This design was run with a modified .lib file in place of the original IHP SG13G2 PDK's. Gate delays, capacitances and power were changed (see the excerpt below), so these are not the results of the original IHP SG13G2. The PDK's .lef, .gds and wire RC files are unchanged.

<file path="src/rtl/tex_quad_addr_gen.sv">
// Pipelined texture address generator: one beat (point) or four beats (bilinear) per request.
// Optional request/stall counters are built when TEX_QUAD_ADDR_GEN_STATS_EN is defined.
`timescale 1ns/1ps
module tex_quad_addr_gen #(
   parameter int COORD_W = 16,
   parameter int FRAC_W  = 4,
   parameter int ADDR_W  = 32
) (
   input  logic                      clk,
   input  logic                      rst,
   input  logic                      in_valid,
   output logic                      in_ready,
   input  logic [COORD_W+FRAC_W-1:0] in_u,
   input  logic [COORD_W+FRAC_W-1:0] in_v,
   input  logic [63:0]               in_texMeta,
   output logic                      out_valid,
   input  logic                      out_ready,
   output logic [ADDR_W-1:0]         out_address,
   output logic [3:0]                out_xTexel,
   output logic [3:0]                out_yTexel,
   output logic [1:0]                out_idx,
   output logic                      out_last,
   output logic [FRAC_W-1:0]         out_fracU,
   output logic [FRAC_W-1:0]         out_fracV,
   output logic                      out_err,
   output logic [31:0]               stat_reqs,
   output logic [31:0]               stat_stalls
);
   localparam int UV_W = COORD_W + FRAC_W;
   // wide enough for x0+1 and for the mirror period 2*size at exp=15
   localparam int WW = (COORD_W + 2 > 17) ? COORD_W + 2 : 17;

   typedef enum logic {IDLE, ISSUE} state_t;

   state_t                state_q;
   logic                  out_valid_q, out_last_q, out_err_q;
   logic [1:0]            out_idx_q;
   logic [ADDR_W-1:0]     out_address_q;
   logic [3:0]            out_x_q, out_y_q;
   logic [FRAC_W-1:0]     out_fu_q, out_fv_q;
   logic signed [WW-1:0]  x0_q, y0_q;
   logic [4:0]            fmt_q;
   logic [3:0]            we_q, he_q;
   logic [1:0]            wu_q, wv_q;
   logic                  bil_q;
   logic [ADDR_W-1:0]     base_q;

   logic signed [COORD_W-1:0] u_int, v_int;
   logic                  idle, load;
   logic signed [WW-1:0]  sx0, sy0, cx, cy;
   logic [4:0]            sfmt;
   logic [3:0]            swe, she;
   logic [1:0]            swu, swv, nidx;
   logic                  sbil, last_d;
   logic [ADDR_W-1:0]     sbase, addr_d;
   logic [15:0]           wx, wy;
   logic [ADDR_W:0]       off;
   logic                  unused_meta;

   function automatic logic [15:0] wrap_c(input logic signed [WW-1:0] c,
                                          input logic [3:0] e,
                                          input logic [1:0] m);
      logic signed [WW-1:0] sz, mk, r;
      sz = WW'(1) << e;
      mk = c & ((sz <<< 1) - WW'(1));
      unique case (m)
         2'b01:   r = c[WW-1] ? '0 : (c >= sz) ? sz - WW'(1) : c;
         2'b10:   r = (mk < sz) ? mk : (sz <<< 1) - WW'(1) - mk;
         default: r = c & (sz - WW'(1));
      endcase
      return r[15:0];
   endfunction

   function automatic logic [ADDR_W:0] rel_off(input logic [15:0] x,
                                               input logic [15:0] y,
                                               input logic [4:0]  f,
                                               input logic [3:0]  we);
      logic [ADDR_W-1:0] lin, cmp, til, o;
      logic [3:0]        cs, ts;
      logic [4:0]        sc;
      logic              er;
      cs  = (we >= 4'd2) ? we - 4'd2 : 4'd0;
      ts  = (we >= 4'd4) ? we - 4'd4 : 4'd0;
      lin = (ADDR_W'(y) << we) + ADDR_W'(x);
      cmp = (ADDR_W'(y >> 2) << cs) | ADDR_W'(x >> 2);
      til = (((ADDR_W'(y >> 4) << ts) | ADDR_W'(x >> 4)) << 8)
          | ADDR_W'({y[3:0], x[3:0]});
      o   = lin;
      sc  = 5'd0;
      er  = 1'b0;
      unique casez (f)
         5'b00000: sc = 5'd3;
         5'b00100: sc = 5'd4;
         5'b???01: sc = 5'd2;
         5'b00010: begin o = cmp; sc = 5'd8;  end
         5'b10010: begin o = cmp; sc = 5'd8;  end
         5'b00110: begin o = cmp; sc = 5'd16; end
         5'b00011: begin o = til; sc = 5'd3;  end
         5'b00111: begin o = til; sc = 5'd4;  end
         5'b01011: begin o = til; sc = 5'd2;  end
         5'b01111: begin o = til; sc = 5'd2;  end
         5'b10011: begin o = til; sc = 5'd1;  end
         5'b10111: begin o = til; sc = 5'd2;  end
         default:  er = 1'b1;
      endcase
      return {er, o * ADDR_W'(sc)};
   endfunction

   assign unused_meta = ^in_texMeta[31:18];
   assign u_int = in_u[UV_W-1:FRAC_W];
   assign v_int = in_v[UV_W-1:FRAC_W];
   assign idle  = (state_q == IDLE);
   assign in_ready = idle;

   // beat 0 is computed straight from the request port, later beats from the capture
   always_comb begin
      if (idle) begin
         sx0   = WW'(u_int);
         sy0   = WW'(v_int);
         sfmt  = in_texMeta[4:0];
         she   = in_texMeta[8:5];
         swe   = in_texMeta[12:9];
         swu   = in_texMeta[14:13];
         swv   = in_texMeta[16:15];
         sbil  = in_texMeta[17];
         sbase = ADDR_W'(in_texMeta[63:32]);
      end else begin
         sx0   = x0_q;
         sy0   = y0_q;
         sfmt  = fmt_q;
         she   = he_q;
         swe   = we_q;
         swu   = wu_q;
         swv   = wv_q;
         sbil  = bil_q;
         sbase = base_q;
      end
   end

   assign nidx   = idle ? 2'd0 : out_idx_q + 2'd1;
   assign cx     = sx0 + WW'(nidx[0]);
   assign cy     = sy0 + WW'(nidx[1]);
   assign wx     = wrap_c(cx, swe, swu);
   assign wy     = wrap_c(cy, she, swv);
   assign off    = rel_off(wx, wy, sfmt, swe);
   assign addr_d = sbase + off[ADDR_W-1:0];
   assign last_d = !sbil || (nidx == 2'd3);
   assign load   = idle ? in_valid : (out_ready && !out_last_q);

   always_ff @(posedge clk or posedge rst) begin
      if (rst) begin
         state_q       <= IDLE;
         out_valid_q   <= 1'b0;
         out_last_q    <= 1'b0;
         out_err_q     <= 1'b0;
         out_idx_q     <= '0;
         out_address_q <= '0;
         out_x_q       <= '0;
         out_y_q       <= '0;
         out_fu_q      <= '0;
         out_fv_q      <= '0;
         x0_q          <= '0;
         y0_q          <= '0;
         fmt_q         <= '0;
         we_q          <= '0;
         he_q          <= '0;
         wu_q          <= '0;
         wv_q          <= '0;
         bil_q         <= 1'b0;
         base_q        <= '0;
      end else begin
         unique case (state_q)
            IDLE: if (in_valid) begin
               x0_q        <= sx0;
               y0_q        <= sy0;
               fmt_q       <= sfmt;
               we_q        <= swe;
               he_q        <= she;
               wu_q        <= swu;
               wv_q        <= swv;
               bil_q       <= sbil;
               base_q      <= sbase;
               out_fu_q    <= in_u[FRAC_W-1:0];
               out_fv_q    <= in_v[FRAC_W-1:0];
               out_valid_q <= 1'b1;
               state_q     <= ISSUE;
            end
            ISSUE: if (out_ready && out_last_q) begin
               out_valid_q <= 1'b0;
               state_q     <= IDLE;
            end
         endcase
         if (load) begin
            out_address_q <= addr_d;
            out_x_q       <= wx[3:0];
            out_y_q       <= wy[3:0];
            out_idx_q     <= nidx;
            out_last_q    <= last_d;
            out_err_q     <= off[ADDR_W];
         end
      end
   end

   assign out_valid   = out_valid_q;
   assign out_address = out_address_q;
   assign out_xTexel  = out_x_q;
   assign out_yTexel  = out_y_q;
   assign out_idx     = out_idx_q;
   assign out_last    = out_last_q;
   assign out_fracU   = out_fu_q;
   assign out_fracV   = out_fv_q;
   assign out_err     = out_err_q;

`ifdef TEX_QUAD_ADDR_GEN_STATS_EN
   logic [31:0] reqs_q, stalls_q;

   always_ff @(posedge clk or posedge rst) begin
      if (rst) begin
         reqs_q   <= '0;
         stalls_q <= '0;
      end else begin
         if (in_valid && idle)
            reqs_q <= reqs_q + 32'd1;
         if (out_valid_q && !out_ready)
            stalls_q <= stalls_q + 32'd1;
      end
   end

   assign stat_reqs   = reqs_q;
   assign stat_stalls = stalls_q;
`else
   assign stat_reqs   = '0;
   assign stat_stalls = '0;
`endif

endmodule
</file>
<file path="config.mk">
export PLATFORM = ihp-sg13g2
export DESIGN_NAME = tex_quad_addr_gen
export DESIGN_NICKNAME = d
export VERILOG_FILES = /design/src/rtl/tex_quad_addr_gen.sv
export SDC_FILE = /design/constraint.sdc
export NUM_CORES = 1
export LEC_CHECK = 0
export BUFFER_PORTS_ARGS = -buffer_cell sg13g2_buf_2
export CORE_MARGIN = 25
export CORE_UTILIZATION = 61
export DETAILED_ROUTE_END_ITERATION = 10
export LIB_FILES = /design/modified/sg13g2_stdcell_typ_1p20V_25C.lib
export PLACE_DENSITY = 0.86
export RECOVER_POWER = 100
export SYNTH_ARGS = -nofsm -noshare
export SYNTH_HDL_FRONTEND = slang
export SYNTH_SLANG_ARGS = --single-unit
</file>
<file path="constraint.sdc">
create_clock -name clk -period 11.7 [get_ports clk]
set_clock_uncertainty 0.05 [all_clocks]
set_input_delay 0 -clock clk [delete_from_list [all_inputs] [get_ports clk]]
set_output_delay 0 -clock clk [all_outputs]
set_load 0.02 [all_outputs]
</file>
<file path="ihp-sg13g2_excerpts/config.mk">
# Some lines of ihp-sg13g2/config.mk
# The design's config.mk overrides what is set with ?=.
export DONT_USE_CELLS += \
sg13g2_lgcp_1 \
sg13g2_sighold \
sg13g2_slgcp_1 \
sg13g2_dfrbp_2
export MIN_ROUTING_LAYER    ?= Metal2
export MAX_ROUTING_LAYER    ?= Metal5
</file>
<file path="ihp-sg13g2_excerpts/tech.lef">
# Some lines of ihp-sg13g2/lef/sg13g2_tech.lef
LAYER Metal2
  TYPE ROUTING ;
  DIRECTION VERTICAL ;
  PITCH 0.48 ;
  WIDTH 0.20 ;
END Metal2
LAYER Metal3
  TYPE ROUTING ;
  DIRECTION HORIZONTAL ;
  PITCH 0.42 ;
  WIDTH 0.20 ;
END Metal3
LAYER Metal4
  TYPE ROUTING ;
  DIRECTION VERTICAL ;
  PITCH 0.48 ;
  WIDTH 0.20 ;
END Metal4
LAYER Metal5
  TYPE ROUTING ;
  DIRECTION HORIZONTAL ;
  PITCH 0.42 ;
  WIDTH 0.20 ;
END Metal5
# Some lines of ihp-sg13g2/lef/sg13g2_stdcell.lef
SITE CoreSite
  CLASS CORE ;
  SIZE 0.48 BY 3.78 ;
END CoreSite
</file>
<file path="ihp-sg13g2_excerpts/setRC.tcl">
# Some lines of ihp-sg13g2/setRC.tcl
# kohm/um and pF/um, for estimates until the routed wires are extracted.
set_layer_rc -layer Metal2 -resistance 2.53519E-03 -capacitance 1.69121E-04
set_layer_rc -layer Metal3 -resistance 1.54329E-03 -capacitance 1.82832E-04
set_layer_rc -layer Metal4 -resistance 6.31424E-04 -capacitance 1.66454E-04
set_layer_rc -layer Metal5 -resistance 6.84051E-04 -capacitance 8.57431E-05
set_wire_rc -signal -resistance 2.07259E-03 -capacitance 1.73072E-04
set_wire_rc -clock -resistance 2.48603E-03 -capacitance 1.44812E-04
</file>
<file path="ihp-sg13g2_excerpts/modified/cells.lib">
/* Modified .lib (not the original IHP SG13G2 values) */
/* An excerpt, not the whole library; the values are the modified ones that the flow read. Cells:
   for some kinds of gate, the type with the most instances after synthesis of run 1. It also covers
   part of the worst setup path after layout of run 1. Delay tables are given for some arcs of that
   path, cut to the rows and columns near its slews and loads. Of an arc's conditions, only those
   that set its delay on the path are kept. Further tables are examples, with their first few index
   points only. Everything else is left out. */
/* /design/modified/sg13g2_stdcell_typ_1p20V_25C.lib (modified) */
library (sg13g2_stdcell_typ_1p20V_25C) {
  delay_model : table_lookup;
  capacitive_load_unit (1,pf);
  leakage_power_unit : "1pW";
  time_unit : "1ns";
  voltage_unit : "1V";
  nom_voltage : 1.2;
  power_lut_template (POWER_7x7ds1) {
    variable_1 : input_transition_time;
    variable_2 : total_output_net_capacitance;
  }
  lu_table_template (TIMING_DELAY_7x7ds1) {
    variable_1 : input_net_transition;
    variable_2 : total_output_net_capacitance;
  }
  power_lut_template (passive_POWER_7x1ds1) {
    variable_1 : input_transition_time;
  }
  cell (sg13g2_a21oi_1) {
    area : 9.072;
    cell_leakage_power : 227.809;
    pin (Y) {
      direction : "output";
      function : "!((A1*A2)+B1)";
    }
    pin (A1) {
      direction : "input";
      capacitance : 0.0037674;
    }
    pin (A2) {
      direction : "input";
      capacitance : 0.00381186;
    }
    pin (B1) {
      direction : "input";
      capacitance : 0.00359786;
    }
  }
  cell (sg13g2_a221oi_1) {
    area : 14.5152;
    pin (Y) {
      direction : "output";
      function : "!((A1*A2)+(B1*B2)+C1)";
      timing () {
        related_pin : "B2";
        timing_sense : negative_unate;
        timing_type : combinational;
        when : "(A1 * !A2 * B1 * !C1)";
        cell_fall (TIMING_DELAY_7x7ds1) {
          index_1 ("0.3294, 0.6408, 1.263");
          index_2 ("0.001, 0.0234");
          values ( \
            "0.119024, 0.247234", \
            "0.155848, 0.325668", \
            "0.203233, 0.441486" \
          );
        }
      }
    }
    pin (A1) {
      direction : "input";
      capacitance : 0.00370819;
    }
    pin (A2) {
      direction : "input";
      capacitance : 0.00375309;
    }
    pin (B1) {
      direction : "input";
      capacitance : 0.00365566;
    }
    pin (B2) {
      direction : "input";
      capacitance : 0.00377574;
    }
    pin (C1) {
      direction : "input";
      capacitance : 0.00356988;
    }
  }
  cell (sg13g2_and2_1) {
    area : 9.072;
    cell_leakage_power : 181.645;
    pin (X) {
      direction : "output";
      function : "(A*B)";
    }
    pin (A) {
      direction : "input";
      capacitance : 0.00279682;
    }
    pin (B) {
      direction : "input";
      capacitance : 0.00278973;
    }
  }
  cell (sg13g2_and3_1) {
    area : 12.7008;
    pin (X) {
      direction : "output";
      function : "(A*B*C)";
      timing () {
        related_pin : "C";
        timing_sense : positive_unate;
        timing_type : combinational;
        cell_fall (TIMING_DELAY_7x7ds1) {
          index_1 ("0.0966, 0.174");
          index_2 ("0.001, 0.0234");
          values ( \
            "0.140953, 0.21877", \
            "0.17511, 0.254727" \
          );
        }
      }
    }
    pin (A) {
      direction : "input";
      capacitance : 0.00278929;
    }
    pin (B) {
      direction : "input";
      capacitance : 0.00276585;
    }
    pin (C) {
      direction : "input";
      capacitance : 0.00277473;
    }
  }
  cell (sg13g2_buf_1) {
    area : 7.2576;
    cell_leakage_power : 156.65;
    pin (X) {
      direction : "output";
      function : "A";
      timing () {
        related_pin : "A";
        timing_sense : positive_unate;
        timing_type : combinational;
        cell_rise (TIMING_DELAY_7x7ds1) {
          index_1 ("0.0966, 0.174, 0.3294, 0.6408");
          index_2 ("0.0234, 0.039, 0.0648");
          values ( \
            "0.134305, 0.173588, 0.238221", \
            "0.153701, 0.192909, 0.257651", \
            "0.182434, 0.221567, 0.286017", \
            "0.224107, 0.262905, 0.327273" \
          );
        }
      }
      internal_power () {
        related_pin : "A";
        rise_power (POWER_7x7ds1) {
          index_1 ("0.0186, 0.0966, 0.174");
          index_2 ("0.001, 0.0234");
          values ( \
            "0.00537155, 0.00575695", \
            "0.00511647, 0.00543236", \
            "0.00515218, 0.00538392" \
          );
        }
      }
    }
    pin (A) {
      direction : "input";
      capacitance : 0.00242183;
    }
  }
  cell (sg13g2_dfrbpq_1) {
    area : 48.9888;
    cell_leakage_power : 964.875;
    pin (Q) {
      direction : "output";
      function : "IQ";
      timing () {
        related_pin : "CLK";
        timing_sense : non_unate;
        timing_type : rising_edge;
        cell_rise (TIMING_DELAY_7x7ds1) {
          index_1 ("0.0186, 0.0966");
          index_2 ("0.039, 0.0648");
          values ( \
            "0.280764, 0.356947", \
            "0.321322, 0.397125" \
          );
        }
      }
    }
    pin (CLK) {
      direction : "input";
      capacitance : 0.00351749;
      internal_power () {
        rise_power (passive_POWER_7x1ds1) {
          index_1 ("0.0186, 0.0966, 0.174");
          values ( \
            "0.00872697, 0.0084218, 0.00844265" \
          );
        }
      }
    }
    pin (D) {
      direction : "input";
      capacitance : 0.00180292;
    }
    pin (RESET_B) {
      direction : "input";
      capacitance : 0.00646006;
    }
    ff (IQ,IQN) {
      clear : "RESET_B'";
      clocked_on : "CLK";
      next_state : "D";
    }
  }
  cell (sg13g2_inv_1) {
    area : 5.4432;
    cell_leakage_power : 151.838;
    pin (Y) {
      direction : "output";
      function : "!(A)";
      timing () {
        related_pin : "A";
        timing_sense : negative_unate;
        timing_type : combinational;
        cell_rise (TIMING_DELAY_7x7ds1) {
          index_1 ("0.0186, 0.0966, 0.174");
          index_2 ("0.001, 0.0234");
          values ( \
            "0.0306414, 0.126496", \
            "0.0593518, 0.189795", \
            "0.0736944, 0.239935" \
          );
        }
      }
    }
    pin (A) {
      direction : "input";
      capacitance : 0.00378503;
    }
  }
  cell (sg13g2_mux2_1) {
    area : 18.144;
    cell_leakage_power : 433.557;
    pin (X) {
      direction : "output";
      function : "(!S*A0)+(S*A1)";
      timing () {
        related_pin : "A0";
        timing_sense : positive_unate;
        timing_type : combinational;
        cell_rise (TIMING_DELAY_7x7ds1) {
          index_1 ("0.0186, 0.0966");
          index_2 ("0.001, 0.0234");
          values ( \
            "0.0653205, 0.123709", \
            "0.0946831, 0.153347" \
          );
        }
      }
      internal_power () {
        related_pin : "S";
        rise_power (POWER_7x7ds1) {
          index_1 ("0.0186, 0.0966, 0.174");
          index_2 ("0.001, 0.0234, 0.039");
          values ( \
            "0.00626297, 0.00652559, 0.00654456", \
            "0.00619995, 0.00644924, 0.00648954", \
            "0.00617842, 0.00637886, 0.00642137" \
          );
        }
      }
    }
    pin (A0) {
      direction : "input";
      capacitance : 0.00241908;
    }
    pin (A1) {
      direction : "input";
      capacitance : 0.00250961;
    }
    pin (S) {
      direction : "input";
      capacitance : 0.00439377;
    }
  }
  cell (sg13g2_nand2_1) {
    area : 7.2576;
    cell_leakage_power : 119.431;
    pin (Y) {
      direction : "output";
      function : "!(A*B)";
    }
    pin (A) {
      direction : "input";
      capacitance : 0.00363627;
    }
    pin (B) {
      direction : "input";
      capacitance : 0.00375243;
    }
  }
  cell (sg13g2_nand3b_1) {
    area : 12.7008;
    pin (Y) {
      direction : "output";
      function : "!(!A_N*B*C)";
      timing () {
        related_pin : "A_N";
        timing_sense : positive_unate;
        timing_type : combinational;
        cell_fall (TIMING_DELAY_7x7ds1) {
          index_1 ("0.0186, 0.0966");
          index_2 ("0.001, 0.0234");
          values ( \
            "0.0624414, 0.175527", \
            "0.0883214, 0.201422" \
          );
        }
      }
    }
    pin (A_N) {
      direction : "input";
      capacitance : 0.00280043;
    }
    pin (B) {
      direction : "input";
      capacitance : 0.00374609;
    }
    pin (C) {
      direction : "input";
      capacitance : 0.0037672;
    }
  }
  cell (sg13g2_nor2_1) {
    area : 7.2576;
    cell_leakage_power : 207.309;
    pin (Y) {
      direction : "output";
      function : "!(A+B)";
    }
    pin (A) {
      direction : "input";
      capacitance : 0.00349678;
    }
    pin (B) {
      direction : "input";
      capacitance : 0.00335692;
    }
  }
  cell (sg13g2_nor2b_1) {
    area : 9.072;
    pin (Y) {
      direction : "output";
      function : "!(A+!B_N)";
      timing () {
        related_pin : "B_N";
        timing_sense : positive_unate;
        timing_type : combinational;
        cell_rise (TIMING_DELAY_7x7ds1) {
          index_1 ("0.0186, 0.0966, 0.174");
          index_2 ("0.001, 0.0234, 0.039");
          values ( \
            "0.0603881, 0.170687, 0.246115", \
            "0.0885604, 0.199067, 0.274727", \
            "0.106671, 0.21733, 0.292962" \
          );
        }
      }
    }
    pin (A) {
      direction : "input";
      capacitance : 0.003362;
    }
    pin (B_N) {
      direction : "input";
      capacitance : 0.00260582;
    }
  }
  cell (sg13g2_o21ai_1) {
    area : 9.072;
    cell_leakage_power : 235.55;
    pin (Y) {
      direction : "output";
      function : "!((A1+A2)*B1)";
      timing () {
        related_pin : "A1";
        timing_sense : negative_unate;
        timing_type : combinational;
        cell_rise (TIMING_DELAY_7x7ds1) {
          index_1 ("0.0186, 0.0966, 0.174");
          index_2 ("0.0234, 0.039, 0.0648");
          values ( \
            "0.221391, 0.327674, 0.502938", \
            "0.253472, 0.360035, 0.535546", \
            "0.280927, 0.387881, 0.5636" \
          );
        }
      }
    }
    pin (A1) {
      direction : "input";
      capacitance : 0.00451788;
    }
    pin (A2) {
      direction : "input";
      capacitance : 0.0044764;
    }
    pin (B1) {
      direction : "input";
      capacitance : 0.0043009;
    }
  }
  cell (sg13g2_or2_1) {
    area : 9.072;
    cell_leakage_power : 147.066;
    pin (X) {
      direction : "output";
      function : "(A+B)";
    }
    pin (A) {
      direction : "input";
      capacitance : 0.00278969;
    }
    pin (B) {
      direction : "input";
      capacitance : 0.00259575;
    }
  }
  cell (sg13g2_or4_1) {
    area : 14.5152;
    pin (X) {
      direction : "output";
      function : "(A+B+C+D)";
      timing () {
        related_pin : "C";
        timing_sense : positive_unate;
        timing_type : combinational;
        cell_fall (TIMING_DELAY_7x7ds1) {
          index_1 ("0.0966, 0.174");
          index_2 ("0.001, 0.0234, 0.039");
          values ( \
            "0.191865, 0.279143, 0.320768", \
            "0.213231, 0.301363, 0.343039" \
          );
        }
      }
    }
    pin (A) {
      direction : "input";
      capacitance : 0.00292427;
    }
    pin (B) {
      direction : "input";
      capacitance : 0.00282178;
    }
    pin (C) {
      direction : "input";
      capacitance : 0.00278476;
    }
    pin (D) {
      direction : "input";
      capacitance : 0.00269199;
    }
  }
  cell (sg13g2_tielo) {
    area : 7.2576;
    cell_leakage_power : 112.804;
    pin (L_LO) {
      direction : "output";
      function : "0";
    }
  }
  cell (sg13g2_xnor2_1) {
    area : 14.5152;
    cell_leakage_power : 410.958;
    pin (Y) {
      direction : "output";
      function : "!(A^B)";
      timing () {
        related_pin : "A";
        timing_sense : non_unate;
        timing_type : combinational;
        cell_rise (TIMING_DELAY_7x7ds1) {
          index_1 ("0.0186, 0.0966, 0.174");
          index_2 ("0.001, 0.0234");
          values ( \
            "0.0663632, 0.227426", \
            "0.0999641, 0.266671", \
            "0.120838, 0.300568" \
          );
        }
      }
    }
    pin (A) {
      direction : "input";
      capacitance : 0.00494718;
    }
    pin (B) {
      direction : "input";
      capacitance : 0.00447771;
    }
  }
}
</file>
Results with the modified .lib:
# The excerpt's cells in the synthesized netlist of run 1
# cell_type count area_um2
set synth_cell_usage {}
lappend synth_cell_usage {buf_1 334 2424.0}
lappend synth_cell_usage {nor2_1 286 2075.7}
lappend synth_cell_usage {nand2_1 275 1995.8}
lappend synth_cell_usage {o21ai_1 223 2023.1}
lappend synth_cell_usage {a21oi_1 211 1914.2}
lappend synth_cell_usage {mux2_1 170 3084.5}
lappend synth_cell_usage {dfrbpq_1 140 6858.4}
lappend synth_cell_usage {a221oi_1 134 1945.0}
lappend synth_cell_usage {xnor2_1 111 1611.2}
lappend synth_cell_usage {and2_1 102 925.3}
lappend synth_cell_usage {nor2b_1 60 544.3}
lappend synth_cell_usage {inv_1 46 250.4}
lappend synth_cell_usage {or2_1 40 362.9}
lappend synth_cell_usage {nand3b_1 29 368.3}
lappend synth_cell_usage {and3_1 25 317.5}
lappend synth_cell_usage {or4_1 16 232.2}
lappend synth_cell_usage {tielo 1 7.3}
lappend synth_cell_usage {{types not in the excerpt (30)} 787 9583.5}
lappend synth_cell_usage {{all cells} 2990 36523.7}

# Worst setup path after layout of run 1, arc by arc
# With extracted wires. A load is pins plus wire; the timer also models wire resistance, so a delay can differ from the table's value at that load.
dict set report layout_launch {
  path_type {register to register}
  launch_clock_arrival_ns 0.3576
}
# cell_type pins edge_in_out wire_delay_in_ns input_slew_ns load_cap_pF arc_delay_ns out_arrival_ns
set layout_arcs {}
lappend layout_arcs {dfrbpq_1 {CLK to Q} {rise to rise} 0.0000 0.0248 0.0403 0.2873 0.6449}
lappend layout_arcs {buf_1 {A to X} {rise to rise} 0.0010 0.1783 0.0325 0.1772 0.8231}
lappend layout_arcs {buf_1 {A to X} {rise to rise} 0.0006 0.1250 0.0318 0.1623 0.9860}
lappend layout_arcs {buf_1 {A to X} {rise to rise} 0.0002 0.1218 0.0307 0.1585 1.1447}
lappend layout_arcs {buf_1 {A to X} {rise to rise} 0.0008 0.1180 0.0316 0.1601 1.3056}
lappend layout_arcs {buf_1 {A to X} {rise to rise} 0.0000 0.1214 0.0324 0.1629 1.4686}
lappend layout_arcs {buf_1 {A to X} {rise to rise} 0.0003 0.1242 0.0392 0.1804 1.6493}
lappend layout_arcs {buf_1 {A to X} {rise to rise} 0.0009 0.1485 0.0270 0.1563 1.8065}
lappend layout_arcs {buf_1 {A to X} {rise to rise} 0.0003 0.1051 0.0369 0.1702 1.9769}
lappend layout_arcs {nor2b_1 {B_N to Y} {rise to rise} 0.0004 0.1403 0.0223 0.2039 2.1812}
lappend layout_arcs {a21oi_1 {A2 to Y} {rise to fall} 0.0003 0.1777 0.0207 0.1790 2.3605}
lappend layout_arcs {nor2_1 {B to Y} {fall to rise} 0.0005 0.1443 0.0338 0.2386 2.5996}
lappend layout_arcs {{(+14 left out)} - - - - - - -}
lappend layout_arcs {a221oi_1 {B2 to Y} {fall to rise} 0.0004 0.1067 0.0100 0.2027 6.2168}
lappend layout_arcs {o21ai_1 {A1 to Y} {rise to fall} 0.0001 0.1740 0.0133 0.1522 6.3690}
lappend layout_arcs {o21ai_1 {A1 to Y} {fall to rise} 0.0001 0.1072 0.0373 0.3513 6.7205}
lappend layout_arcs {a221oi_1 {B2 to Y} {rise to fall} 0.0015 0.3844 0.0128 0.1970 6.9189}
lappend layout_arcs {o21ai_1 {A2 to Y} {fall to rise} 0.0002 0.1392 0.0197 0.2403 7.1593}
lappend layout_arcs {nand4_1 {C to Y} {rise to fall} 0.0002 0.2274 0.0219 0.2590 7.4185}
lappend layout_arcs {o21ai_1 {A2 to Y} {fall to rise} 0.0004 0.2273 0.0048 0.1491 7.5680}
lappend layout_arcs {a21oi_1 {A2 to Y} {rise to fall} 0.0000 0.1110 0.0130 0.1218 7.6898}
lappend layout_arcs {nand3b_1 {A_N to Y} {fall to fall} 0.0002 0.0903 0.0151 0.1573 7.8473}
lappend layout_arcs {and3_1 {C to X} {fall to fall} 0.0002 0.1211 0.0216 0.2237 8.0712}
lappend layout_arcs {or4_1 {C to X} {fall to fall} 0.0003 0.1025 0.0061 0.2135 8.2850}
lappend layout_arcs {nand3_1 {C to Y} {fall to rise} 0.0001 0.0544 0.0023 0.0406 8.3257}
dict set report layout_capture {
  t_arrival_ns 8.3257
  required_ns 11.8759
  slack_ns 3.5502
}

Results with the modified .lib:
==> implementation parameters, run 1 <==
Parameter                              Value

Min path
  Class of the most critical hold timing path    in2reg
  Worst Hold Launch    in_texMeta[6]

Die
  Full die area    86900 µm²
  Top-level I/O count    226
  Effective utilization at floorplan    0.619
  Core area    59000 µm²
  Count of inserted tapcells    0
  Chip height    295 µm
  Row Count    64
  Overall die width    295 µm

Drt
  Violation count after the first detailed-routing iteration    3267
  Post-detailed-route count of antenna-violating nets    0
  Number of vias in the routed layout    24466
  Detailed-routing iteration count for the pre-antenna-repair pass    8
  Post-detailed-route wirelength per cell    34.1 µm
  Detailed-route wire length    107 mm
  DRC viols    0
  Via density    7.79

Global routing
  Vias in the first global route    22299
  Global routing Metal2 resource utilization    0.368
  Aggregate global-route resource usage    0.157
  Pin count of the biggest net entering global routing    17
  First-pass GRT wire length    159 mm
  Number of antenna violations at the first check in global routing    0
  Leftover overflow at the end of global routing    0
  GR Layer Usage Metal4    0.0275
  Gr busiest metal    Metal2
  Metal3 usage in global routing    0.241

Setup path
  Worst setup path start    state_q
  Path length in cells of the critical path    37
  Delay of the slowest cell on the worst path    0.50 ns
  Element type at the critical path end    flop
  Reg-to-reg slack, setup    3.55 ns
  Family with the most delay on the worst path    compound AO/OA/AOI/OAI gates
  Slowest cell on crit path    sg13g2_a221oi_1
  Critical path class    reg2reg
  Arrival time at the worst endpoint    8.33 ns
  Count of buffer and inverter cells on the critical path    8
  Startpoint Class    flop
  FF-to-FF path depth    37
  Reg-to-Reg Start    state_q
  Termination of the worst setup path    out_address[29]
  Maximum fanout along the worst path    8
  Critical register-to-register path endpoint    out_address[29]
  Worst endpoint required time    11.88 ns

Clock tree
  CTS Sinks    140
  Clock latency at the later pin of the worst-skew pair    0.36 ns
  Clock tree from TritonCTS    built
  Clock buffer count from CTS    49
  Resized Gates After CTS    0
  CTS H-Tree Depth    5
  Root buffer cell    sg13g2_buf_8
  Number of buffers inserted for hold repair after clock tree synthesis    95
  Post-CTS clock slew at the launch and capture registers of the worst setup and hold paths    0.03 ns
  Largest buffer count on any clock path    3
  Setup bufs post-CTS    0

STA
  Setup repair after global routing missed its margin    false
  Final clock period utilization by the worst path    0.697
  Number of hold violations in the final report    0
  Pin slew with the least headroom to its limit    0.672 ns
  Number of max-fanout violations in the final report    1
  Final setup viols    0
  Achievable clock frequency    123 MHz
  Final number of max-transition violations    0
  Fin worst setup slack    3.55 ns
  Final setup TNS    0 ns
  Time the final worst path needs with I/O delays and setup    8.15 ns
  Headroom to the max-slew limit    0.732

Status
  Run status    complete, but fails checks
  Violations in the final reports    max-fanout violations

Logic synthesis
  Cell types with the largest area share after synthesis    sg13g2_dfrbpq_1 19%, sg13g2_mux2_1 8.4%, sg13g2_buf_1 6.6%
  Most common library cells after synthesis    334 x sg13g2_buf_1, 286 x sg13g2_nor2_1, 275 x sg13g2_nand2_1
  Fraction of post-synthesis cell area in the top cell type by area    0.188
  Count of warnings emitted by yosys    1
  Most repeated cell in the gate-level netlist after synthesis    sg13g2_buf_1
  Syn Std Cell Area    36500 µm²
  Gate count after technology mapping    2990
  Top_reg_cell synth    sg13g2_dfrbpq_1
  Sequential-to-total area share from yosys stat    0.188
  Register bit total from synthesis    140
  Count of cell types in the netlist    47
  Dominant cell type by area after synthesis    sg13g2_dfrbpq_1
  Average size of a mapped cell    12.2 µm²

Cells and area
  Count of antenna diodes in the layout    0
  Share of post-route cells with drive strength above 1    0.0592
  Final Net Count    3239
  Layout Utilization    0.659
  Summed area of non-filler cells in the final layout    38900 µm²
  Synthesis-to-finish area growth    6.39%
  Fill cell count    2968

Place
  Weighted congestion at the end of routability-driven global placement    0.674
  Count of port buffers added during placement    147
  HPWL Detailed    83.3 mm
  Placed cell area    35800 µm²
  Setup WS pre-CTS    3.93 ns

Flow run
  Max-cap viol count    0
==> cell usage in the layout, fill, tap and decap left out, types with 4 or more instances in the layout <==
cell type,count
sg13g2_and3_1,25
sg13g2_a221oi_1,134
sg13g2_and2_1,102
sg13g2_nor3_1,92
sg13g2_nor2b_1,60
sg13g2_tielo,64
sg13g2_or4_1,16
sg13g2_a21o_1,95
sg13g2_buf_1,271
sg13g2_nand4_1,48
sg13g2_a21oi_1,213
sg13g2_nor4_1,34
sg13g2_dfrbpq_1,140
sg13g2_and4_2,8
sg13g2_xnor2_1,111
sg13g2_mux2_2,9
sg13g2_dlygate4sd3_1,96
sg13g2_a22oi_1,100
sg13g2_nor2_1,288
sg13g2_mux4_1,11
sg13g2_buf_16,16
sg13g2_buf_8,33
sg13g2_nand2b_1,60
sg13g2_o21ai_1,223
sg13g2_nand2_2,4
sg13g2_buf_2,92
sg13g2_nand3_1,111
sg13g2_or3_1,22
sg13g2_or2_1,40
sg13g2_inv_1,59
sg13g2_nand3b_1,29
sg13g2_mux2_1,170
sg13g2_nand2_1,275
sg13g2_xor2_1,41
sg13g2_and4_1,25
==> per-layer routing <==
metal,vias up,routed length (µm)
Metal1,10844,-
Metal2,11116,43800
Metal3,2261,45600
Metal4,245,15400
Metal5,-,2300
==> per-stage QoR <==
stage,hold slack [ns],std cells
3_5_place_dp,0.117,2984
6_report,0.0708,3141
5_1_grt,0.0282,3141
4_1_cts,0.00422,3140
2_1_floorplan,0.0481,3053
3_3_place_gp,0.117,2984
==> worst min-delay path by stage <==
| stage | to | slack [ns] | cells past startpoint |
|---|---|---|---|
| after global routing | x0_q[12] | 0.03 | 3 |
| after detailed placement | x0_q[2] | 0.12 | 3 |
| after CTS | he_q[2] | 0.004 | 4 |
| after global placement | x0_q[6] | 0.12 | 3 |
| final | he_q[1] | 0.07 | 4 |
| after floorplan | x0_q[2] | 0.05 | 2 |
==> kinds of logic (layout without fill, tap and decap cells) <==
logic type / after synthesis / in the layout / synth area share
AOI/OAI and AO/OA: 767 / 767 / 0.225
DFF: 140 / 140 / 0.188
xor gates and xnor gates: 152 / 152 / 0.0604
muxes: 190 / 190 / 0.101
buffers and inverters: 482 / 570 / 0.118
other: 1 / 64 / 0.000199
and+or+nand+nor: 1258 / 1258 / 0.307
==> registers in the layout, indices dropped and copies added (netlist names), 2 cells and up <==
register	count
out_yTexel	4
out_xTexel	4
out_fracU	4
out_idx	2
we_q	4
base_q	32
x0_q	18
out_address	32
y0_q	18
wv_q	2
he_q	4
out_fracV	4
wu_q	2
fmt_q	5
==> final cells by class <==
class | count | area, µm² | share of cell area
Tie cell | 64 | 464 | 0.0120
Sequential cell | 140 | 6860 | 0.176
Multi-Input combinational cell | 2367 | 25300 | 0.652
Timing Repair Buffer | 459 | 4370 | 0.112
Clock buffer | 49 | 1500 | 0.0387
Inverter | 50 | 278 | 0.00714
Clock inverter | 12 | 65.3 | 0.00168
==> worst min-delay path: stages <==
cell and delay, ns:
sg13g2_buf_2 0.08, sg13g2_buf_1 0.14, sg13g2_inv_1 0.14, sg13g2_o21ai_1 0.08
Power of run 1 is left out: the tool's default activity adds up to more than one toggle a clock period on the data nets, which glitch-free logic cannot reach.
==> run 2, diff against run 1 <==
CORE_UTILIZATION = 57   (was 61)
PLACE_DENSITY = 0.84   (was 0.86)
clock period = 6.96 ns   (was 11.7 ns; I/O delays follow)
Results with the modified .lib:
==> run 2 against run 1 <==
  * Setup slack got worse by 3.2 ns
  * Die area rose by 5.8%
  * Critical path depth fell by 4
  * Final area rose by 1.5%
  * Critical endpoint unchanged
  * The flow still finishes with violations (max-fanout violations)
  * Wire length rose by 2.2%
  * Maximum frequency rose by 24%
==> implementation parameters, run 2 (same netlist as run 1, synthesis figures left out) <==
Parameter                              Value

STA
  Headroom to the max-slew limit    0.789 (+0.0572)
  Final setup viols    0 (unchanged)
  Fin worst setup slack    0.375 ns (-3.18 ns)
  Final number of max-transition violations    0 (unchanged)
  Number of hold violations in the final report    0 (unchanged)
  Hold slack final    0.0529 ns (-0.0180 ns)
  Final clock period utilization by the worst path    0.946 (+0.250)
  Final setup TNS    0 ns (unchanged)
  Setup repair after global routing missed its margin    false
  Time the final worst path needs with I/O delays and setup    6.58 ns (-1.56 ns)
  Achievable clock frequency    152 MHz (+24%)
  Pin slew with the least headroom to its limit    0.529 ns (-0.143 ns)
  Number of max-fanout violations in the final report    1 (unchanged)

Global routing
  Pin count of the biggest net entering global routing    17 (unchanged)
  Vias in the first global route    22972 (+3.0%)
  Aggregate global-route resource usage    0.149 (-0.00835)
  Leftover overflow at the end of global routing    0 (unchanged)
  Number of antenna violations at the first check in global routing    0 (unchanged)
  First-pass GRT wire length    163 mm (+2.4%)

Die
  Count of inserted tapcells    0 (unchanged)
  Core area    63000 µm² (+6.8%)
  Effective utilization at floorplan    0.580 (-0.0393)
  Overall die width    303 µm (+2.9%)
  Chip height    303 µm (+2.9%)
  Top-level I/O count    226 (unchanged)
  Row Count    66 (+3.1%)
  Full die area    91900 µm² (+5.8%)

Cells and area
  Share of post-route cells with drive strength above 1    0.0663 (+0.00712)
  Synthesis-to-finish area growth    8.00%
  Final Net Count    3309 (+2.2%)
  Leading cell type in the layout, fill and taps excluded    sg13g2_buf_1
  Count of antenna diodes in the layout    0 (unchanged)
  Commonest non-fill, non-tap cells in the layout    323 x sg13g2_buf_1, 287 x sg13g2_nor2_1, 274 x sg13g2_nand2_1

Clock tree
  Clock buffer count from CTS    49 (unchanged)
  Clock tree from TritonCTS    built
  Largest buffer count on any clock path    3 (unchanged)
  Root buffer cell    sg13g2_buf_8
  CTS H-Tree Depth    5 (unchanged)
  Post-CTS clock slew at the launch and capture registers of the worst setup and hold paths    0.03 ns (about the same)
  Clock latency at the later pin of the worst-skew pair    0.36 ns (about the same)
  CTS Sinks    140 (unchanged)

Place
  HPWL Detailed    85.8 mm (+3.0%)
  Setup WS pre-CTS    0.297 ns (-3.63 ns)
  Count of port buffers added during placement    147 (unchanged)
  Weighted congestion at the end of routability-driven global placement    0.693 (+2.9%)

Drt
  DRC viols    0 (unchanged)
  Routed wl Metal3    46.3 mm (+1.4%)
  Violation count after the first detailed-routing iteration    3077 (-5.8%)
  Post-detailed-route wirelength per cell    34.1 µm (about the same)
  Metal4 WL post-DR    16.1 mm (+4.9%)
  Detailed-routing iteration count for the pre-antenna-repair pass    7 (-1)
  Metal2 Routed Length    44.3 mm (+1.1%)
  Post-detailed-route count of antenna-violating nets    0 (unchanged)
  Detailed-route wire length    110 mm (+2.2%)
  Number of vias in the routed layout    24830 (+1.5%)
  Via density    7.73 (-0.72%)

Setup path
  Most prevalent standard cell on the critical path    sg13g2_o21ai_1
  Critical register-to-register path endpoint    out_address[29]
  Reg-to-reg slack, setup    0.38 ns (-3.18 ns)
  FF-to-FF path depth    33 (-11%)
  Worst endpoint required time    7.14 ns (-4.74 ns)
  Startpoint Class    flop
  Arrival time at the worst endpoint    6.76 ns (-1.57 ns)
  Delay of the slowest cell on the worst path    0.33 ns (-0.17 ns)
  Critical path class    reg2reg
  Slowest cell on crit path    sg13g2_a221oi_1
  Element type at the critical path end    flop
  Reg-to-Reg Start    state_q
  Maximum fanout along the worst path    8 (unchanged)

Status
  Run status    complete, but fails checks
  Violations in the final reports    max-fanout violations

Min path
  Class of the most critical hold timing path    in2async

Flow run
  Max-cap viol count    0 (unchanged)
[run 2: how the worst max path moves through the flow]
| stage | depth (start not counted) | startpoint | end |
|---|---|---|---|
| after CTS | 29 | out_idx[1] | out_address[29] |
| after global routing | 31 | out_idx[1] | out_address[29] |
| final | 33 | state_q | out_address[29] |
| after detailed placement | 33 | state_q | out_address[29] |
| after global placement | 33 | state_q | out_address[29] |
| after floorplan | 38 | x0_q[8] | out_address[29] |
[run 2: area by class of cell]
class                      instances  area [µm²]
inverter                          50         278
timing repair buffer             529        4920
clock buffer                      49        1500
fill                            3335       23500
tie                               64         464
clock inverter                    12        65.3
sequential                       140        6860
multi-input combinational       2367       25400
[run 2: worst max-delay path, delay by kind of cell (launching register included)]
kind | cells | cell delay (ns)
AOI/OAI and AO/OA | 15 | 2.68
buffers and inverters | 5 | 0.80
and+or+nand+nor | 10 | 1.96
DFF | 1 | 0.28
muxes | 1 | 0.16
xor gates and xnor gates | 2 | 0.49
[run 2: per-layer routing]
layer	part of all wire	track usage
Metal2	0.40	0.338
Metal3	0.42	0.229
Metal4	0.15	0.0331
Metal5	0.026	0.00853
[run 2: repair_timing]
action                                  4_1_cts  5_1_grt
resized for setup                             0        8
hold buffers                                 95        1
setup buffers                                 0       38
endpoints found under the hold margin        99        1
endpoints found under the setup margin        0       10
[run 2: stage by stage]
stage	utilization	cell area [µm²]	std cells
3_5_place_dp	0.573	36100	3016
2_1_floorplan	-	37000	3053
5_1_grt	0.626	39500	3211
4_1_cts	0.623	39200	3172
3_3_place_gp	0.573	36100	3016
6_report	0.626	39500	3211
Power of run 2 is left out for the same reason.
==> run 3, diff against run 2 <==
--- a/config.mk
+++ b/config.mk
@@ -7,5 +7,7 @@
 export LEC_CHECK = 0
+export ABC_AREA = 1
 export BUFFER_PORTS_ARGS = -buffer_cell sg13g2_buf_2
+export CORE_ASPECT_RATIO = 1.4
 export CORE_MARGIN = 25
-export CORE_UTILIZATION = 57
+export CORE_UTILIZATION = 56
 export DETAILED_ROUTE_END_ITERATION = 10
--- a/constraint.sdc
+++ b/constraint.sdc
@@ -4,2 +4,2 @@
 set_output_delay 0 -clock clk [all_outputs]
-set_load 0.02 [all_outputs]
+set_load 0.005 [all_outputs]
Results with the modified .lib:
==> run 3 against run 2 <==
  * Final area shrank 12%
  * Non-clock buffer count shrank 127
  * Maximum frequency grew 2.1%
  * Hold slack gained 0.063 ns
  * Die area shrank 11%
  * The flow still finishes with violations (max-fanout violations)
  * Setup slack gained 0.14 ns
  * Via count shrank 20%
  * Critical endpoint unchanged
  * Global-route usage shrank 2.7 points
==> implementation parameters, run 3 <==
Parameter                              Value

STA
  Headroom to the max-slew limit    0.819 (+0.0294)
  Number of hold violations in the final report    0 (unchanged)
  Time the final worst path needs with I/O delays and setup    6.45 ns (-0.136 ns)
  Setup repair after global routing missed its margin    false
  Final setup TNS    0 ns (unchanged)
  Number of max-fanout violations in the final report    1 (unchanged)
  Final clock period utilization by the worst path    0.927 (-0.0195)
  Achievable clock frequency    155 MHz (+2.1%)
  Final number of max-transition violations    0 (unchanged)
  Final setup viols    0 (unchanged)
  Pin slew with the least headroom to its limit    0.455 ns (-0.0738 ns)

Die
  Effective utilization at floorplan    0.567 (-0.0124)
  Row Count    73 (+11%)
  Core area    54700 µm² (-13%)
  Top-level I/O count    226 (unchanged)
  Full die area    81800 µm² (-11%)
  Count of inserted tapcells    0 (unchanged)
  Overall die width    249 µm (-18%)
  Chip height    329 µm (+8.4%)

Setup path
  Delay of the slowest cell on the worst path    0.34 ns (about the same)
  Path length in cells of the critical path    65 (+97%)
  Family with the most delay on the worst path    simple AND/OR/NAND/NOR gates
  Maximum fanout along the worst path    8 (unchanged)
  Arrival time at the worst endpoint    6.62 ns (-0.14 ns)
  Reg-to-Reg Start    state_q
  Reg-to-reg slack, setup    0.51 ns (+0.14 ns)
  FF-to-FF path depth    65 (+97%)
  Slowest cell on crit path    sg13g2_a221oi_1
  Worst setup path start    state_q
  Critical register-to-register path endpoint    out_address[29]
  Most prevalent standard cell on the critical path    sg13g2_nand2_1
  Startpoint Class    flop
  Count of buffer and inverter cells on the critical path    9 (+4)
  Critical path class    reg2reg
  Worst endpoint required time    7.14 ns (about the same)
  Element type at the critical path end    flop
  Termination of the worst setup path    out_address[29]

Drt
  Detailed-routing iteration count for the pre-antenna-repair pass    6 (-1)
  Detailed-route wire length    77.1 mm (-30%)
  Violation count after the first detailed-routing iteration    1590 (-48%)
  DRC viols    0 (unchanged)
  Post-detailed-route count of antenna-violating nets    0 (unchanged)
  Via density    6.18 (-20%)
  Number of vias in the routed layout    19909 (-20%)
  Post-detailed-route wirelength per cell    23.9 µm (-30%)

Global routing
  Pin count of the biggest net entering global routing    17 (unchanged)
  Number of antenna violations at the first check in global routing    1 (+1)
  Aggregate global-route resource usage    0.121 (-0.0273)
  Leftover overflow at the end of global routing    0 (unchanged)
  Vias in the first global route    18173 (-21%)
  First-pass GRT wire length    118 mm (-28%)

Logic synthesis
  Count of warnings emitted by yosys    1 (unchanged)
  Most common library cells after synthesis    651 x sg13g2_nand2_1, 404 x sg13g2_nor2_1, 231 x sg13g2_inv_1
  Top_reg_cell synth    sg13g2_dfrbpq_1
  Syn Std Cell Area    31000 µm² (-15%)
  Cell types with the largest area share after synthesis    sg13g2_dfrbpq_1 22%, sg13g2_nand2_1 15%, sg13g2_nor2_1 9.4%
  Register bit total from synthesis    140 (unchanged)
  Average size of a mapped cell    10.7 µm² (-12%)
  Sequential-to-total area share from yosys stat    0.221 (+0.0332)
  Gate count after technology mapping    2903 (-2.9%)
  Count of cell types in the netlist    38 (-19%)
  Fraction of post-synthesis cell area in the top cell type by area    0.221 (+0.0332)
  Dominant cell type by area after synthesis    sg13g2_dfrbpq_1
  Most repeated cell in the gate-level netlist after synthesis    sg13g2_nand2_1

Clock tree
  CTS H-Tree Depth    5 (unchanged)
  Largest buffer count on any clock path    3 (unchanged)
  CTS Sinks    140 (unchanged)
  Clock tree from TritonCTS    built
  Post-CTS clock slew at the launch and capture registers of the worst setup and hold paths    0.02 ns (about the same)
  Clock buffer count from CTS    49 (unchanged)
  Resized Gates After CTS    0 (unchanged)
  Root buffer cell    sg13g2_buf_8
  Clock latency at the later pin of the worst-skew pair    0.35 ns (about the same)

Status
  Violations in the final reports    max-fanout violations
  Run status    complete, but fails checks

Cells and area
  Synthesis-to-finish area growth    11.3%
  Leading cell type in the layout, fill and taps excluded    sg13g2_nand2_1
  Commonest non-fill, non-tap cells in the layout    662 x sg13g2_nand2_1, 407 x sg13g2_nor2_1, 244 x sg13g2_inv_1
  Share of post-route cells with drive strength above 1    0.102 (+0.0361)
  Final Net Count    3321 (+0.36%)
  Count of antenna diodes in the layout    0 (unchanged)

Place
  Weighted congestion at the end of routability-driven global placement    0.577 (-17%)
  HPWL Detailed    60.9 mm (-29%)
  Count of port buffers added during placement    147 (unchanged)

Flow run
  Max-cap viol count    0 (unchanged)

Min path
  Class of the most critical hold timing path    in2reg
==> run 3: cell count changes in the layout (fill, tap and decap cells not counted), sizes merged, moves of 122 or more <==
cell | previous run | this run
a221oi | 134 | 9
buf | 482 | 360
mux2 | 179 | 21
nand2b | 62 | 188
nor2 | 291 | 434
inv | 62 | 289
nand2 | 279 | 738
==> run 3: timing repair <==
| action | 4_1_cts | 5_1_grt |
|---|---|---|
| endpoints found under the hold margin | 94 | 0 |
| hold buffers | 91 | 0 |
| setup buffers | 0 | 4 |
| endpoints found under the setup margin | 0 | 6 |
==> run 3: worst min-delay path, stage by stage <==
cell                  delay [ns]
sg13g2_dlygate4sd3_1        0.31
sg13g2_buf_2                0.06
sg13g2_mux2_1               0.08
==> run 3: how the worst min path moves through the flow <==
stage	start	to	slack [ns]	cells after the start
final	in_v[0]	out_fracV[0]	0.12	3
after global routing	in_v[0]	out_fracV[0]	0.08	3
after CTS	in_v[3]	out_fracV[3]	0.06	3
after detailed placement	in_u[0]	out_fracU[0]	0.13	2
after global placement	in_texMeta[5]	he_q[0]	0.12	3
after floorplan	in_texMeta[5]	he_q[0]	0.05	2
==> run 3: through the flow <==
step | utilization | hold WS, ns | setup slack, ns | area, µm² | cells
finish | 0.631 | 0.116 | 0.511 | 34500 | 3223
global route | 0.631 | 0.0842 | 0.00206 | 34500 | 3223
CTS | 0.634 | 0.0592 | 0.581 | 34700 | 3219
detailed placement | 0.578 | 0.127 | 0.627 | 31600 | 3067
global placement | 0.578 | 0.120 | 0.832 | 31600 | 3067
floorplan | - | 0.0512 | 2.06 | 31500 | 2966
==> run 3: layout make-up <==
| cell class | instances | area (µm²) |
|---|---|---|
| timing repair buffer | 402 | 3920 |
| fill | 3001 | 20200 |
| clock buffer | 49 | 1500 |
| multi-input combinational | 2279 | 20100 |
| tie | 64 | 464 |
| inverter | 277 | 1640 |
| sequential | 140 | 6860 |
| clock inverter | 12 | 65.3 |
==> run 3: layer usage <==
layer	vias to the layer above	GRT usage	routed length, µm
Metal5	-	0	128
Metal4	21	0.0227	9690
Metal3	1168	0.165	29400
Metal2	8903	0.316	37900
Metal1	9817	-	-
==> run 3: cells by family after synthesis <==
| logic type | Yosys count | synth area share |
|---|---|---|
| buffers and inverters | 483 | 0.130 |
| AOI/OAI and AO/OA | 436 | 0.134 |
| DFF | 140 | 0.221 |
| other | 1 | 0.000234 |
| and+or+nand+nor | 1731 | 0.460 |
| xor gates and xnor gates | 91 | 0.0426 |
| muxes | 21 | 0.0123 |
Power of run 3 is left out for the same reason.
